$ cat src/rtl/serial_digit_adder_if.sv
// Request/result bundle for serial_digit_adder: operands and mode in, status and result out.
interface serial_digit_adder_if #(
    parameter int WIDTH = 16
);
    logic             start;
    logic             sub;
    logic             cin;
    logic [WIDTH-1:0] a;
    logic [WIDTH-1:0] b;
    logic             busy;
    logic             done;
    logic [WIDTH-1:0] sum;
    logic             cout;
    logic             ovf;

    modport master (
        output start, sub, cin, a, b,
        input  busy, done, sum, cout, ovf
    );

    modport slave (
        input  start, sub, cin, a, b,
        output busy, done, sum, cout, ovf
    );
endinterface

$ cat src/rtl/serial_digit_adder.sv
// Digit-serial add/subtract: DIGIT bits per clock, LSB digit first, carry held between digits.
// Subtract is a + ~b + 1 with the borrow-in folded into the initial carry.
module sda_fa_cell (
    input  logic a_i,
    input  logic b_i,
    input  logic c_i,
    output logic s_o,
    output logic c_o
);
    assign s_o = a_i ^ b_i ^ c_i;
    assign c_o = (a_i & b_i) | (c_i & (a_i ^ b_i));
endmodule

module serial_digit_adder #(
    parameter int WIDTH = 16,
    parameter int DIGIT = 4
) (
    input  logic               clk,
    input  logic               rst_n,
    serial_digit_adder_if.slave bus
);
    localparam int N  = WIDTH / DIGIT;
    localparam int CW = (N > 1) ? $clog2(N) : 1;

    typedef enum logic {IDLE, RUN} state_e;

    state_e           state_q, state_d;
    logic [WIDTH-1:0] a_q, a_d, b_q, b_d, sum_q, sum_d;
    logic             carry_q, carry_d;
    logic             cout_q, cout_d, ovf_q, ovf_d, done_q, done_d;
    logic [CW-1:0]    cnt_q, cnt_d;

    logic [31:0]      base;
    logic [DIGIT-1:0] a_dig, b_dig, s_dig;
    logic [DIGIT:0]   c_chain;
    logic             last;

    assign base  = 32'(cnt_q) * DIGIT;
    assign a_dig = a_q[base +: DIGIT];
    assign b_dig = b_q[base +: DIGIT];
    assign last  = (cnt_q == CW'(N - 1));

    assign c_chain[0] = carry_q;

    sda_fa_cell u_fa [DIGIT-1:0] (
        .a_i (a_dig),
        .b_i (b_dig),
        .c_i (c_chain[DIGIT-1:0]),
        .s_o (s_dig),
        .c_o (c_chain[DIGIT:1])
    );

    always_comb begin
        state_d = state_q;
        a_d     = a_q;
        b_d     = b_q;
        sum_d   = sum_q;
        carry_d = carry_q;
        cout_d  = cout_q;
        ovf_d   = ovf_q;
        cnt_d   = cnt_q;
        done_d  = 1'b0;
        case (state_q)
            IDLE: begin
                if (bus.start) begin
                    a_d     = bus.a;
                    b_d     = bus.b ^ {WIDTH{bus.sub}};
                    carry_d = bus.cin ^ bus.sub;
                    cnt_d   = '0;
                    sum_d   = '0;
                    state_d = RUN;
                end
            end
            RUN: begin
                sum_d[base +: DIGIT] = s_dig;
                carry_d = c_chain[DIGIT];
                cnt_d   = cnt_q + 1'b1;
                if (last) begin
                    // Overflow compares the carries into and out of the MSB cell.
                    state_d = IDLE;
                    done_d  = 1'b1;
                    cout_d  = c_chain[DIGIT];
                    ovf_d   = c_chain[DIGIT-1] ^ c_chain[DIGIT];
                    cnt_d   = '0;
                end
            end
            default: state_d = IDLE;
        endcase
    end

    always_ff @(posedge clk or negedge rst_n) begin
        if (!rst_n) begin
            state_q <= IDLE;
            a_q     <= '0;
            b_q     <= '0;
            sum_q   <= '0;
            carry_q <= 1'b0;
            cout_q  <= 1'b0;
            ovf_q   <= 1'b0;
            done_q  <= 1'b0;
            cnt_q   <= '0;
        end else begin
            state_q <= state_d;
            a_q     <= a_d;
            b_q     <= b_d;
            sum_q   <= sum_d;
            carry_q <= carry_d;
            cout_q  <= cout_d;
            ovf_q   <= ovf_d;
            done_q  <= done_d;
            cnt_q   <= cnt_d;
        end
    end

    assign bus.busy = (state_q == RUN);
    assign bus.done = done_q;
    assign bus.sum  = sum_q;
    assign bus.cout = cout_q;
    assign bus.ovf  = ovf_q;
endmodule
$ cat src/flat_wrapper.sv
// flat-port wrapper written by rule: the top's interface ports become plain ports
module serial_digit_adder_flat 
#(
    parameter int WIDTH = 16,
    parameter int DIGIT = 4
)
  (clk, rst_n, bus_start, bus_sub, bus_cin, bus_a, bus_b, bus_busy, bus_done, bus_sum, bus_cout, bus_ovf);
  serial_digit_adder_if #(.WIDTH(WIDTH)) bus_i ();
  input  logic clk;
  input  logic rst_n;
  input wire logic [$bits(bus_i.start)-1:0] bus_start;
  input wire logic [$bits(bus_i.sub)-1:0] bus_sub;
  input wire logic [$bits(bus_i.cin)-1:0] bus_cin;
  input wire logic [$bits(bus_i.a)-1:0] bus_a;
  input wire logic [$bits(bus_i.b)-1:0] bus_b;
  output wire logic [$bits(bus_i.busy)-1:0] bus_busy;
  output wire logic [$bits(bus_i.done)-1:0] bus_done;
  output wire logic [$bits(bus_i.sum)-1:0] bus_sum;
  output wire logic [$bits(bus_i.cout)-1:0] bus_cout;
  output wire logic [$bits(bus_i.ovf)-1:0] bus_ovf;
  assign bus_i.start = bus_start;
  assign bus_i.sub = bus_sub;
  assign bus_i.cin = bus_cin;
  assign bus_i.a = bus_a;
  assign bus_i.b = bus_b;
  assign bus_busy = bus_i.busy;
  assign bus_done = bus_i.done;
  assign bus_sum = bus_i.sum;
  assign bus_cout = bus_i.cout;
  assign bus_ovf = bus_i.ovf;
  serial_digit_adder #(.WIDTH(WIDTH), .DIGIT(DIGIT)) u_core (.clk(clk), .rst_n(rst_n), .bus(bus_i));
endmodule
$ cat config.mk
export PLATFORM = asap7
export DESIGN_NAME = serial_digit_adder_flat
export DESIGN_NICKNAME = d
export VERILOG_FILES = /design/src/rtl/serial_digit_adder_if.sv /design/src/rtl/serial_digit_adder.sv /design/src/flat_wrapper.sv
export SDC_FILE = /design/constraint.sdc
export NUM_CORES = 1
export LEC_CHECK = 0
export BUFFER_PORTS_ARGS = -buffer_cell BUFx4_ASAP7_75t_R
export CAP_MARGIN = 0
export CORE_MARGIN = 2
export CORE_UTILIZATION = 45
export CORNER = TC
export CTS_BUF_LIST = BUFx4_ASAP7_75t_R
export CTS_CLUSTER_SIZE = 24
export DETAILED_ROUTE_END_ITERATION = 7
export PLACE_DENSITY = 0.67
export RECOVER_POWER = 25
export SLEW_MARGIN = 0
export SYNTH_ARGS = -nofsm -noshare
export SYNTH_HDL_FRONTEND = slang
export SYNTH_SLANG_ARGS = --single-unit
$ cat constraint.sdc
# times in ps, capacitances in fF
create_clock -name clk -period 485 [get_ports clk]
set_input_delay 24.25 -clock clk [delete_from_list [all_inputs] [get_ports clk]]
set_output_delay 24.25 -clock clk [all_outputs]
set_load 5 [all_outputs]
======== Word level (Yosys, flattened, before mapping) ========
Index checks and enable logic that the tools add are counted.
W data, S select, Z words.
word-level totals
  word-level logic and storage cells ...... 56
  input port bits ......................... 37
  output and inout port bits .............. 20
  register bits after elaboration ......... 55
operators by class
  $add $sub $neg .......................... 2
  eq/ne operators ......................... 2
  reduce and logical (&&, ||, !) cells .... 2
  multiplexer cells ....................... 13
  bitwise operators ....................... 24
  shift-type cells ........................ 4
operator list
  kind                       number
  $neg A4 Y34                1
  $shift A4 B34 Y16 const A  1
  $shiftx A4 B34 Y16         1
  $pmux W16 S2               1
  $shiftx A16 B5 Y4          2
  $bwmux W16                 1
  $mux W16                   1
  $xor A16 B16 Y16           1
  $xor A1 B1 Y1              10
  $and A1 B1 Y1              8
  $mux W1                    5
  $mux W2                    2
  $or A1 B1 Y1               4
  $pmux W1 S2                2
  $pmux W2 S2                1
  $reduce_and A2 Y1          2
  $add A2 B1 Y2 const B      1
  $eq A2 B2 Y1 const B       1
  $ne A2 B2 Y1 const B       1
  $not A1 Y1                 1

======== Depth between registers and ports, before layout ========
Gate-level depths: netlist (run 1).
  depth in word-level cells ............... 12
  mapped depth ............................ 14
  depth with buffers taken out ............ 12

======== Modules after synthesis ========
From an unflattened synthesis (run 1), not the netlist that was laid out.
unflattened totals
  cells, all modules ...................... 302
  area, all modules ....................... 45.388 um^2
by module, submodules not included
  module              area each (um^2)  seq. area each (um^2)  times used  cells each
  serial_digit_adder  43.988            20.849                 1           290
  sda_fa_cell         0.350             0.000                  4           3

======== Worst setup path after synthesis (run 1) ========
No wires, ideal clock.
  kind .................................... register -> register
  start point ............................. register u_core.cnt_q[1]
  end point ............................... register u_core.sum_q[3] (netlist: u_core.bus.sum[3])
  setup time .............................. 26.9 ps
  cell stages (with the launch flop) ...... 13
  clock period less this slack ............ 435.0 ps
  setup slack ............................. 50.0 ps
  path buffers ............................ 1
  required time ........................... 458.1 ps
  arrival ................................. 408.1 ps
  path through ............................ DFFASRHQNx1 > INVx2 > BUFx2 > OA211x2 > NOR2x1 > FAx1 > FAx1 > INVx1 > FAx1 > INVx1 > FAx1 > OR3x1 > OAI21x1
on the way
  longest elaborated chain between the ends .. 12
  elaborated cells between the ends (all ways) .. 24
  those cells by class .................... add/sub (1); shift (4); mux (2); bitwise (17)
ends and longest elaborated chain
  what                                         line                                                text
  start: declaration                           serial_digit_adder.sv:31                            logic [CW-1:0] cnt_q, cnt_d;
  start signal: assignment                     serial_digit_adder.sv:111                           cnt_q <= cnt_d;
  $shiftx A16 B5 Y4, on equally long branches  serial_digit_adder.sv:39, serial_digit_adder.sv:40
  $xor A1 B1 Y1                                serial_digit_adder.sv:10, serial_digit_adder.sv:11
  $and A1 B1 Y1                                serial_digit_adder.sv:11                            assign c_o = (a_i & b_i) | (c_i & (a_i ^ b_i));
  $or A1 B1 Y1                                 serial_digit_adder.sv:11
  $and A1 B1 Y1                                serial_digit_adder.sv:11
  $or A1 B1 Y1                                 serial_digit_adder.sv:11
  $and A1 B1 Y1                                serial_digit_adder.sv:11
  $or A1 B1 Y1                                 serial_digit_adder.sv:11
  $xor A1 B1 Y1                                serial_digit_adder.sv:10                            assign s_o = a_i ^ b_i ^ c_i;
  $shiftx A4 B34 Y16                           serial_digit_adder.sv:75                            sum_d[base +: DIGIT] = s_dig;
  $bwmux W16 *                                 serial_digit_adder.sv:75
  $pmux W16 S2 *                               serial_digit_adder.sv:63                            case (state_q)
  end signal: assignment                       serial_digit_adder.sv:106                           sum_q <= sum_d;
  end: declaration                             serial_digit_adder.sv:28                            logic [WIDTH-1:0] a_q, a_d, b_q, b_d, sum_q, sum_d;
Every way passes the cells marked *; elsewhere a longest branch is shown, timed or not.
A chain may end at the register's enable or synchronous reset.

======== Worst setup path in the final report (run 1) ========
  start point ............................. register u_core.cnt_q[1]
  end point ............................... register u_core.sum_q[11] (netlist: u_core.bus.sum[11])
Same word-level chain as after synthesis.

==> reports/results.ini, run 1 <==
[timing]
period_minus_slack_ps = 461
final-setup-viol-count = 0
timing.slew.headroom_pct = 26.0
fin_worst_skew_ps = 4.51
rsz0062_at_grt = false
fmax_mhz = 2170
worst_slew_pin_slew_ps = 237
finalHoldViolCount = 0
finalMaxSlewViolations = 0
setup_tns_ps = 0
period_share_pct = 95.0

[worst_setup_path]
cp_num_buf_inv = 3
crit_required_ps = 527
critical-path-max-stage-delay_ps = 82
critPathSlowestCell = DFFASRHQNx1
critPathTopFamily = adder cells
startpoint_type = register
crit_top_cell = FAx1
endpoint_kind = register
critPathArrivalTime_ps = 503
path_class = reg2reg
worstPathMaxFanout = 14
path_cells = INVx2 > OA211x2 > NOR2x1 > FAx1 > FAx1 > INVx1 > FAx1 > INVx1 > FAx1 > NOR2x1 > AO221x1

[synth]
seq_area_frac_synth_pct = 46.0
ys_top_cells_by_area = DFFASRHQNx1 (46%), NAND2x1 (6.9%), XOR2x2 (6.0%), OA21x2 (5.9%), OA211x2 (5.7%)
synth_warnings = 1
synth_top_cell_by_area = DFFASRHQNx1
syn_inst = 300
async_reset_ff_share_pct = 100
ys_types = 28
synth_top_cells_by_count = DFFASRHQNx1 (55), INVx1 (36), NAND2x1 (36), OA21x2 (26), OA211x2 (22)
yosysMostFrequentCell = DFFASRHQNx1
ys.flop_type = DFFASRHQNx1
ys_seq_elements = 55
syn_avg_cell_area_sq_um = 0.151
syn_area_sq_um = 45.3
yosysTopAreaCellShare_pct = 46.0

[place]
dpl_cell_area_sq_um = 53.4
dpl.hpwl_um = 657
io_buffers = 56
gp_congestion = 0.569
place_inst = 465

[clock_tree]
cts.repair.resized = 0
cts_root_buf = BUFx4
clk_path_buf_depth = 2
ctsHoldBuffers = 9
clock_latency_ps = 59
cts-buffers-inserted = 5
clock-sinks = 55
cts_setup_buffers = 0
cts_tree = built
clk_pin_slew_ps = 29
htreeDepth = 2

[routing]
vias = 2994
firstDrtPassIters = 4
avgRoutedWirePerCell_um = 1.78
drc = 0
drt_iter0_drc = 125
wl_m3_um = 422
drtAntennaViolNets = 0
vias_per_cell = 6.21
wirelength_um = 860
wl_m2_um = 336
dr_wl_m4_um = 66

[floorplanning]
num_rows = 36
die_x_um = 14.0
dieHeight_um = 14.0
start_util_pct = 46.9
coreArea_sq_um = 96.6
ioPinCount = 57
die_area_sq_um = 197

[layout]
antenna_cells = 0
drive_gt1_share_pct = 39.3
layoutNonFillerInstCount = 482
fin_area_sq_um = 54.7
num-fill-cells = 507
areaGrowthSynthToFinish_pct = 20.8
fin_nets = 450

[global_routing]
grt_pass1_wl_mm = 1.40
grt-ovfl-total = 0
grt_use_total_pct = 5.38
grt_start_max_net_pins = 56
grt_pass1_vias = 2781

[run_status]
status = finished, final reports clean

[power]
ir_drop_uv = 5130
power_density_nw_per_um2 = 15600
p_leak_uw = 0.0359

[flow_run]
max-cap-violations = 0

[worst_hold_path]
hold_path_class = in2reg

-- per-stage QoR --
stage / util, % / hold WS, ps / setup WS (ps) / total power [uW]
floorplan: - / 3.09 / 50.0 / 723
global placement: 55.3 / 55.6 / 38.3 / 790
detailed placement: 55.3 / 54.9 / 28.1 / 794
CTS: 56.7 / 2.25 / 25.6 / 858
global route: 56.7 / 0.718 / 3.46 / 889
finish: 56.7 / 2.40 / 24.4 / 854
-- routing by layer --
layer / vias to the layer above / track usage [%] / share of wire, %
M2: 1661 / 12.0 / 39
M3: 154 / 10.8 / 49
M1: 1145 / - / -
M7: - / 0 / 0
M5: 0 / 1.44 / 4.1
M6: 0 / 0 / 0
M4: 34 / 2.01 / 7.7
-- report_power, final --
part / leakage, uW / switching (uW) / internal [uW]
combinational: 0.0254 / 277 / 247
sequential: 0.00974 / 42.9 / 223
clock: 0.000819 / 40.3 / 23.6
total: 0.0359 / 361 / 494
-- final cells by class --
class	instances	area (sq um)	share of cell area, %
clock buffers	6	0.612	1.12
clock inverters	2	0.117	0.213
inverters	39	1.75	3.20
multi-input cells	183	20.0	36.6
flip-flops and latches	55	20.8	38.1
well taps	72	2.10	3.84
tie cells	55	2.41	4.40
repair buffers	70	6.84	12.5
-- logic make-up (layout without fill, tap and decap cells) --
group | count (synthesis) | count (layout) | share of synthesized area, %
flip-flops | 55 | 55 | 46.0
AO/OA/AOI/OAI | 91 | 91 | 22.4
other | 1 | 55 | 0.0965
buffers and inverters | 61 | 117 | 9.65
AND/OR/NAND/NOR | 70 | 70 | 13.6
XOR/XNOR | 18 | 18 | 6.37
adder cells (fa/ha/maj) | 4 | 4 | 1.80
-- sequential cells by signal, summed over array words and instances, names as in the netlist --
name,cells
u_core.bus.cout,1
u_core.carry_q,1
u_core.b_q,16
u_core.bus.ovf,1
u_core.cnt_q,2
u_core.bus.busy,1
u_core.bus.done,1
u_core.a_q,16
u_core.bus.sum,16
-- layout by cell type, fill, tap and decap left out, drive strengths merged --
master and n:
OAI22 2, AOI21 1, AO221 12, FA 4, DFFASRHQN 55, BUF 76, TIEHI 55, OAI21 6
XNOR2 1, XOR2 17, NAND2 37, OA21 26, OR2 4, AND2 6, OR3 4, OA211 22
AND3 9, INV 41, NOR2 10, OA31 1, AO21 21
-- worst reg2reg max path, stage delays in order (launching register included) --
cell	delay, ps
DFFASRHQNx1	82
INVx2	32
OA211x2	51
NOR2x1	18
FAx1	27
FAx1	28
INVx1	19
FAx1	34
INVx1	22
FAx1	75
NOR2x1	26
AO221x1	31
-- worst paths after layout --
| check | start | to | slack (ps) | depth (start not counted) |
|---|---|---|---|---|
| worst min-delay path | bus_a[3] | u_core.a_q[3] | 2 | 3 |
| worst max-delay path | u_core.cnt_q[1] | u_core.bus.sum[11] | 24 | 11 |
| max in group asynchronous | rst_n | u_core.carry_q | 414 | 2 |
| worst min register to register | u_core.bus.sum[2] | u_core.bus.sum[2] | 56 | 1 |
| worst max register to register | u_core.cnt_q[1] | u_core.bus.sum[11] | 24 | 11 |
| min in group asynchronous | rst_n | u_core.bus.sum[8] | 25 | 2 |
(Power assumes the default switching activity.)
==> inputs of run 2 (changes only) <==
--- a/config.mk
+++ b/config.mk
@@ -13,6 +13,7 @@
 export CTS_BUF_LIST = BUFx4_ASAP7_75t_R
 export CTS_CLUSTER_SIZE = 24
 export DETAILED_ROUTE_END_ITERATION = 7
+export GPL_TIMING_DRIVEN = 0
 export PLACE_DENSITY = 0.67
 export RECOVER_POWER = 25
 export SLEW_MARGIN = 0
==> run 2 against run 1 <==
Compared with the run above: cell count up 3.5%; critical endpoint is now u_core.bus.sum[7]; cell area up 3.8%; critical path type unchanged; critical path depth up 1; largest power group unchanged; via count up 1.0%; fmax up 0.38%; register-to-register slack better by 2 ps.
==> reports/results.ini, run 2 (synthesis gave the netlist of run 1 again) <==
[timing]
timing.slew.headroom_pct = 27.2  ; was 26.0%
period_share_pct = 94.6  ; was 95.0%
setup_tns_ps = 0  ; unchanged
fin_worst_skew_ps = 4.92  ; was 4.51 ps
rsz0062_at_grt = false  ; unchanged
finalHoldViolCount = 0  ; unchanged
worst_slew_pin_slew_ps = 233  ; was 237 ps
final-setup-viol-count = 0  ; unchanged
finalMaxSlewViolations = 0  ; unchanged
fmax_mhz = 2180  ; was 2170 MHz
period_minus_slack_ps = 459  ; was 461 ps
worst_slack_ps = 26.2  ; was 24.4 ps

[routing]
vias_per_cell = 6.06  ; was 6.21
drc = 0  ; unchanged
drtAntennaViolNets = 0  ; unchanged
drt_iter0_drc = 98  ; was 125
wirelength_um = 887  ; was 860 um
avgRoutedWirePerCell_um = 1.78  ; about the same
firstDrtPassIters = 4  ; unchanged
vias = 3024  ; was 2,994

[layout]
drive_gt1_share_pct = 41.7  ; was 39.3%
seq_area_sq_um = 20.8  ; unchanged
num-fill-cells = 578  ; was 507
multi_input_area_sq_um = 20.0  ; unchanged
fin_nets = 468  ; was 450
final_common_cell = BUFx4  ; unchanged
areaGrowthSynthToFinish_pct = 25.4  ; was 20.8%
final_cell_mix = BUFx4 (59), DFFASRHQNx1 (55), TIEHIx1 (55)  ; was BUFx4 (61), DFFASRHQNx1 (55), TIEHIx1 (55)
antenna_cells = 0  ; unchanged
fin_area_sq_um = 56.8  ; was 54.7 sq um

[place]
dpl.hpwl_um = 707  ; was 657 um
place_ws_ps = 11.0  ; was 28.1 ps
dpl_cell_area_sq_um = 55.4  ; was 53.4 sq um
io_buffers = 55  ; was 56
gp_congestion = 0.582  ; was 0.569

[power]
combPwrFrac_pct = 63.8  ; was 61.4%
power.internal_uw = 517  ; was 494 uW
seq_power_share_pct = 29.5  ; was 31.1%
swShare_pct = 41.5  ; was 42.2%
ir_drop_uv = 6200  ; was 5130 uV
p_switching_uw = 367  ; was 361 uW
clockPowerShare_pct = 6.7  ; was 7.5%
p_leak_uw = 0.0395  ; was 0.0359 uW
power_density_nw_per_um2 = 15600  ; about the same

[worst_hold_path]
hold_path_class = in2reg  ; unchanged
hp-start = bus_a[14]  ; was bus_a[3]
worstHoldEndpoint = u_core.a_q[14]  ; was u_core.a_q[3]
holdPathStages = 3  ; unchanged

[clock_tree]
clk_path_buf_depth = 2  ; unchanged
cts-buffers-inserted = 5  ; unchanged
cts.repair.resized = 0  ; unchanged
clock_latency_ps = 59  ; about the same
clock-sinks = 55  ; unchanged
cts_root_buf = BUFx4  ; unchanged
cts_tree = built  ; unchanged
htreeDepth = 2  ; unchanged
clk_pin_slew_ps = 29  ; about the same

[run_status]
status = finished, final reports clean  ; unchanged

[worst_setup_path]
path_class = reg2reg  ; unchanged
rr_worst_depth = 12  ; was 11
rrSetupSlack_ps = 26  ; was 24 ps
endpoint_kind = register  ; unchanged
worstPathMaxFanout = 10  ; was 14
r2r-start = u_core.cnt_q[1]  ; unchanged
worst_r2r_endpoint = u_core.bus.sum[7]  ; was u_core.bus.sum[11]
crit_required_ps = 531  ; was 527 ps
critPathArrivalTime_ps = 505  ; was 503 ps
startpoint_type = register  ; unchanged

[global_routing]
grt_pass1_wl_mm = 1.46  ; was 1.40 mm
grt_use_total_pct = 5.65  ; was 5.38%
grt_pass1_vias = 2968  ; was 2,781
grt-ovfl-total = 0  ; unchanged
grt_start_max_net_pins = 56  ; unchanged

[flow_run]
max-cap-violations = 0  ; unchanged

[floorplanning]
coreArea_sq_um = 96.6  ; unchanged
dieHeight_um = 14.0  ; unchanged
num_rows = 36  ; unchanged
die_x_um = 14.0  ; unchanged
start_util_pct = 46.9  ; unchanged
die_area_sq_um = 197  ; unchanged
ioPinCount = 57  ; unchanged

run 2: cell types whose count changed in the layout (fill, tap and decap cells not counted):
cell,change
BUFx6f,+3
BUFx4,-2
BUFx4f,+7
BUFx2,+6
BUFx3,+1
BUFx12f,+2
run 2: power by group through the flow:
| stage | clock network [uW] | logic [uW] | registers [uW] |
|---|---|---|---|
| after floorplan | 0 | 462 | 261 |
| after global placement | 0 | 553 | 267 |
| after detailed placement | 0 | 556 | 267 |
| after CTS | 60.5 | 559 | 262 |
| after global routing | 63.7 | 592 | 265 |
| final | 59.1 | 564 | 261 |
run 2: cell type report:
type	instances	share of cell area, %
timing repair buffer	66	11.3
sequential	55	36.7
multi-input combinational	183	35.3
tap	72	3.70
buffer	22	4.62
tie	55	4.23
inverter	39	3.08
clock inverter	2	0.205
clock buffer	5	0.898
run 2: how the worst max path moves through the flow:
| stage | startpoint | slack (ps) | to | cells past startpoint |
|---|---|---|---|---|
| floorplan | u_core.cnt_q[1] | 50 | u_core.bus.sum[3] | 12 |
| global placement | u_core.cnt_q[1] | 10 | u_core.bus.sum[7] | 12 |
| detailed placement | u_core.cnt_q[1] | 11 | u_core.bus.sum[7] | 12 |
| CTS | u_core.cnt_q[1] | 10 | u_core.bus.sum[15] | 12 |
| global route | u_core.cnt_q[1] | 7 | u_core.bus.sum[7] | 12 |
| finish | u_core.cnt_q[1] | 26 | u_core.bus.sum[7] | 12 |
run 2: metrics by stage:
stage	power [uW]	util [%]	hold WS, ps	cells
global route	921	58.8	0.468	499
CTS	882	58.7	2.44	497
global placement	820	57.4	54.4	481
floorplan	723	-	3.09	354
detailed placement	823	57.4	54.7	481
finish	885	58.8	2.33	499
run 2: metal layers:
metal | up-vias | global-route usage [%] | part of all wire (%) | wire length [um]
M6 | 0 | 0 | 0 | 0
M4 | 33 | 2.19 | 7.2 | 64
M5 | 0 | 1.77 | 4.3 | 38
M3 | 131 | 12.0 | 51 | 456
M1 | 1181 | - | - | -
M7 | - | 0 | 0 | 0
M2 | 1679 | 11.5 | 37 | 327
run 2: what timing repair did:
item	CTS	global route
setup buffers	0	2
hold buffers	9	0
endpoints found under the hold margin	63	0
endpoints found under the setup margin	0	4
run 2: critical path: stages, from the launching register on:
cell         delay [ps]
DFFASRHQNx1          78
INVx2                19
BUFx2                32
OA211x2              43
NOR2x1               17
FAx1                 26
FAx1                 27
INVx1                20
FAx1                 33
INVx1                20
FAx1                 68
NOR2x1               29
AO221x1              32
==> inputs of run 3 (changes only) <==
--- a/config.mk
+++ b/config.mk
@@ -8,13 +8,13 @@
 export BUFFER_PORTS_ARGS = -buffer_cell BUFx4_ASAP7_75t_R
 export CAP_MARGIN = 0
 export CORE_MARGIN = 2
-export CORE_UTILIZATION = 45
+export CORE_UTILIZATION = 49
 export CORNER = TC
 export CTS_BUF_LIST = BUFx4_ASAP7_75t_R
 export CTS_CLUSTER_SIZE = 24
 export DETAILED_ROUTE_END_ITERATION = 7
 export GPL_TIMING_DRIVEN = 0
-export PLACE_DENSITY = 0.67
+export PLACE_DENSITY = 0.72
 export RECOVER_POWER = 25
 export SLEW_MARGIN = 0
 export SYNTH_ARGS = -nofsm -noshare
==> run 3 against run 2 <==
Compared with the run above: core utilization rose by 4.2 points; via count fell by 1.1%; non-clock buffer count did not move; clock power grew 11%; fmax rose by 0.36%; critical path type unchanged.
==> reports/results.ini, run 3 (synthesis gave the netlist of run 1 again) <==
[run_status]
status = finished, final reports clean  ; unchanged

[timing]
rsz0062_at_grt = false  ; unchanged
period_share_pct = 94.3  ; was 94.6%
timing.slew.headroom_pct = 24.6  ; was 27.2%
finalHoldViolCount = 0  ; unchanged
setup_tns_ps = 0  ; unchanged
finalMaxSlewViolations = 0  ; unchanged
final-setup-viol-count = 0  ; unchanged
fmax_mhz = 2190  ; was 2180 MHz
worst_slew_pin_slew_ps = 241  ; was 233 ps
fin_worst_skew_ps = 4.84  ; was 4.92 ps
period_minus_slack_ps = 457  ; was 459 ps

[power]
power_density_nw_per_um2 = 15700  ; was 15,600 nW/um^2
ir_drop_uv = 5000  ; was 6200 uV
p_total_uw = 893  ; was 885 uW
p_leak_uw = 0.0397  ; was 0.0395 uW

[layout]
utilization_pct = 63.0  ; was 58.8%
fin_nets = 468  ; unchanged
final_cell_mix = BUFx4 (61), DFFASRHQNx1 (55), TIEHIx1 (55)  ; was BUFx4 (59), DFFASRHQNx1 (55), TIEHIx1 (55)
fin_area_sq_um = 56.9  ; was 56.8 sq um
areaGrowthSynthToFinish_pct = 25.6  ; was 25.4%
final_common_cell = BUFx4  ; unchanged
num-fill-cells = 528  ; was 578
antenna_cells = 0  ; unchanged
drive_gt1_share_pct = 41.8  ; was 41.7%

[routing]
drt_iter0_drc = 87  ; was 98
drc = 0  ; unchanged
avgRoutedWirePerCell_um = 1.75  ; was 1.78 um
vias = 2991  ; was 3,024
wirelength_um = 870  ; was 887 um
firstDrtPassIters = 4  ; unchanged
vias_per_cell = 6.01  ; was 6.06
drtAntennaViolNets = 0  ; unchanged

[clock_tree]
clk_pin_slew_ps = 28  ; was 29 ps
cts_root_buf = BUFx4  ; unchanged
clock_latency_ps = 59  ; about the same
cts_tree = built  ; unchanged
clk_path_buf_depth = 2  ; unchanged
cts.repair.resized = 0  ; unchanged
clock-sinks = 55  ; unchanged
cts-buffers-inserted = 5  ; unchanged
htreeDepth = 2  ; unchanged

[worst_setup_path]
startpoint_type = register  ; unchanged
crit_required_ps = 530  ; was 531 ps
endpoint_kind = register  ; unchanged
rr_worst_depth = 12  ; unchanged
path_class = reg2reg  ; unchanged
worstPathMaxFanout = 10  ; unchanged
r2r-start = u_core.cnt_q[1]  ; unchanged
rrSetupSlack_ps = 28  ; was 26 ps
worst_r2r_endpoint = u_core.bus.sum[15]  ; was u_core.bus.sum[7]
critPathArrivalTime_ps = 502  ; was 505 ps

[place]
io_buffers = 55  ; unchanged
dpl.hpwl_um = 709  ; was 707 um
gp_congestion = 0.592  ; was 0.582
dpl_cell_area_sq_um = 55.3  ; was 55.4 sq um

[floorplanning]
ioPinCount = 57  ; unchanged
num_rows = 35  ; was 36
start_util_pct = 50.2  ; was 46.9%
die_area_sq_um = 185  ; was 197 sq um
dieHeight_um = 13.6  ; was 14.0 um
die_x_um = 13.6  ; was 14.0 um
coreArea_sq_um = 90.3  ; was 96.6 sq um

[worst_hold_path]
hold_path_class = in2reg  ; unchanged
hp-start = bus_a[14]  ; unchanged
holdPathStages = 3  ; unchanged
worstHoldEndpoint = u_core.a_q[14]  ; unchanged

[global_routing]
grt-ovfl-total = 0  ; unchanged
grt_pass1_wl_mm = 1.40  ; was 1.46 mm
grt_start_max_net_pins = 56  ; unchanged
grt_pass1_vias = 2904  ; was 2,968
grt_use_total_pct = 5.86  ; was 5.65%

[flow_run]
max-cap-violations = 0  ; unchanged

[run 3: what timing repair did]
item                                    4_1_cts  5_1_grt
endpoints found under the hold margin        63        0
setup buffers                                 0        2
endpoints found under the setup margin        0        4
hold buffers                                  9        0
[run 3: through the flow]
| step | hold slack, ps | std cells | setup WS, ps |
|---|---|---|---|
| 2_1_floorplan | 3.09 | 354 | 50.0 |
| 3_3_place_gp | 54.4 | 479 | 14.3 |
| 3_5_place_dp | 54.3 | 479 | 11.5 |
| 4_1_cts | 2.07 | 496 | 11.9 |
| 5_1_grt | 1.09 | 498 | 2.16 |
| 6_report | 3.50 | 498 | 27.9 |
[run 3: worst max-delay path by stage]
stage | cells after the start | endpoint | startpoint | slack (ps)
floorplan | 12 | u_core.bus.sum[3] | u_core.cnt_q[1] | 50
global placement | 12 | u_core.bus.sum[7] | u_core.cnt_q[1] | 14
detailed placement | 12 | u_core.bus.sum[15] | u_core.cnt_q[1] | 11
CTS | 12 | u_core.bus.sum[15] | u_core.cnt_q[1] | 12
global route | 12 | u_core.bus.sum[15] | u_core.cnt_q[1] | 2
finish | 12 | u_core.bus.sum[15] | u_core.cnt_q[1] | 28
[run 3: layer usage]
layer | vias to the layer above | part of all wire, % | wire length [um] | global-route usage [%]
M3 | 152 | 52 | 456 | 12.8
M4 | 33 | 7.1 | 62 | 1.88
M1 | 1181 | - | - | -
M7 | - | 0 | 0 | 0
M5 | 0 | 6.0 | 52 | 2.31
M2 | 1625 | 34 | 300 | 11.4
M6 | 0 | 0 | 0 | 0
[run 3: cell type report]
class / count / area [sq um] / area share, %
tie cells: 55 / 2.41 / 4.23
well taps: 70 / 2.04 / 3.59
inverters: 39 / 1.75 / 3.07
clock buffers: 7 / 0.714 / 1.26
repair buffers: 66 / 6.42 / 11.3
plain buffers: 22 / 2.62 / 4.61
clock inverters: 1 / 0.0583 / 0.102
multi-input cells: 183 / 20.0 / 35.2
flip-flops and latches: 55 / 20.8 / 36.6
[run 3: worst max-delay path: stages (launching register included)]
cell	delay, ps
DFFASRHQNx1	77
INVx2	19
BUFx2	32
OA211x2	43
NOR2x1	17
FAx1	26
FAx1	28
INVx1	19
FAx1	33
INVx1	20
FAx1	66
NOR2x1	29
AO221x1	31
[run 3: power breakdown]
group          leakage (uW)  internal (uW)  switching [uW]  total (uW)
registers           0.00974            223            38.6         262
logic                0.0291            276             290         566
clock network      0.000887           26.6            39.0        65.6
total                0.0397            525             368         893
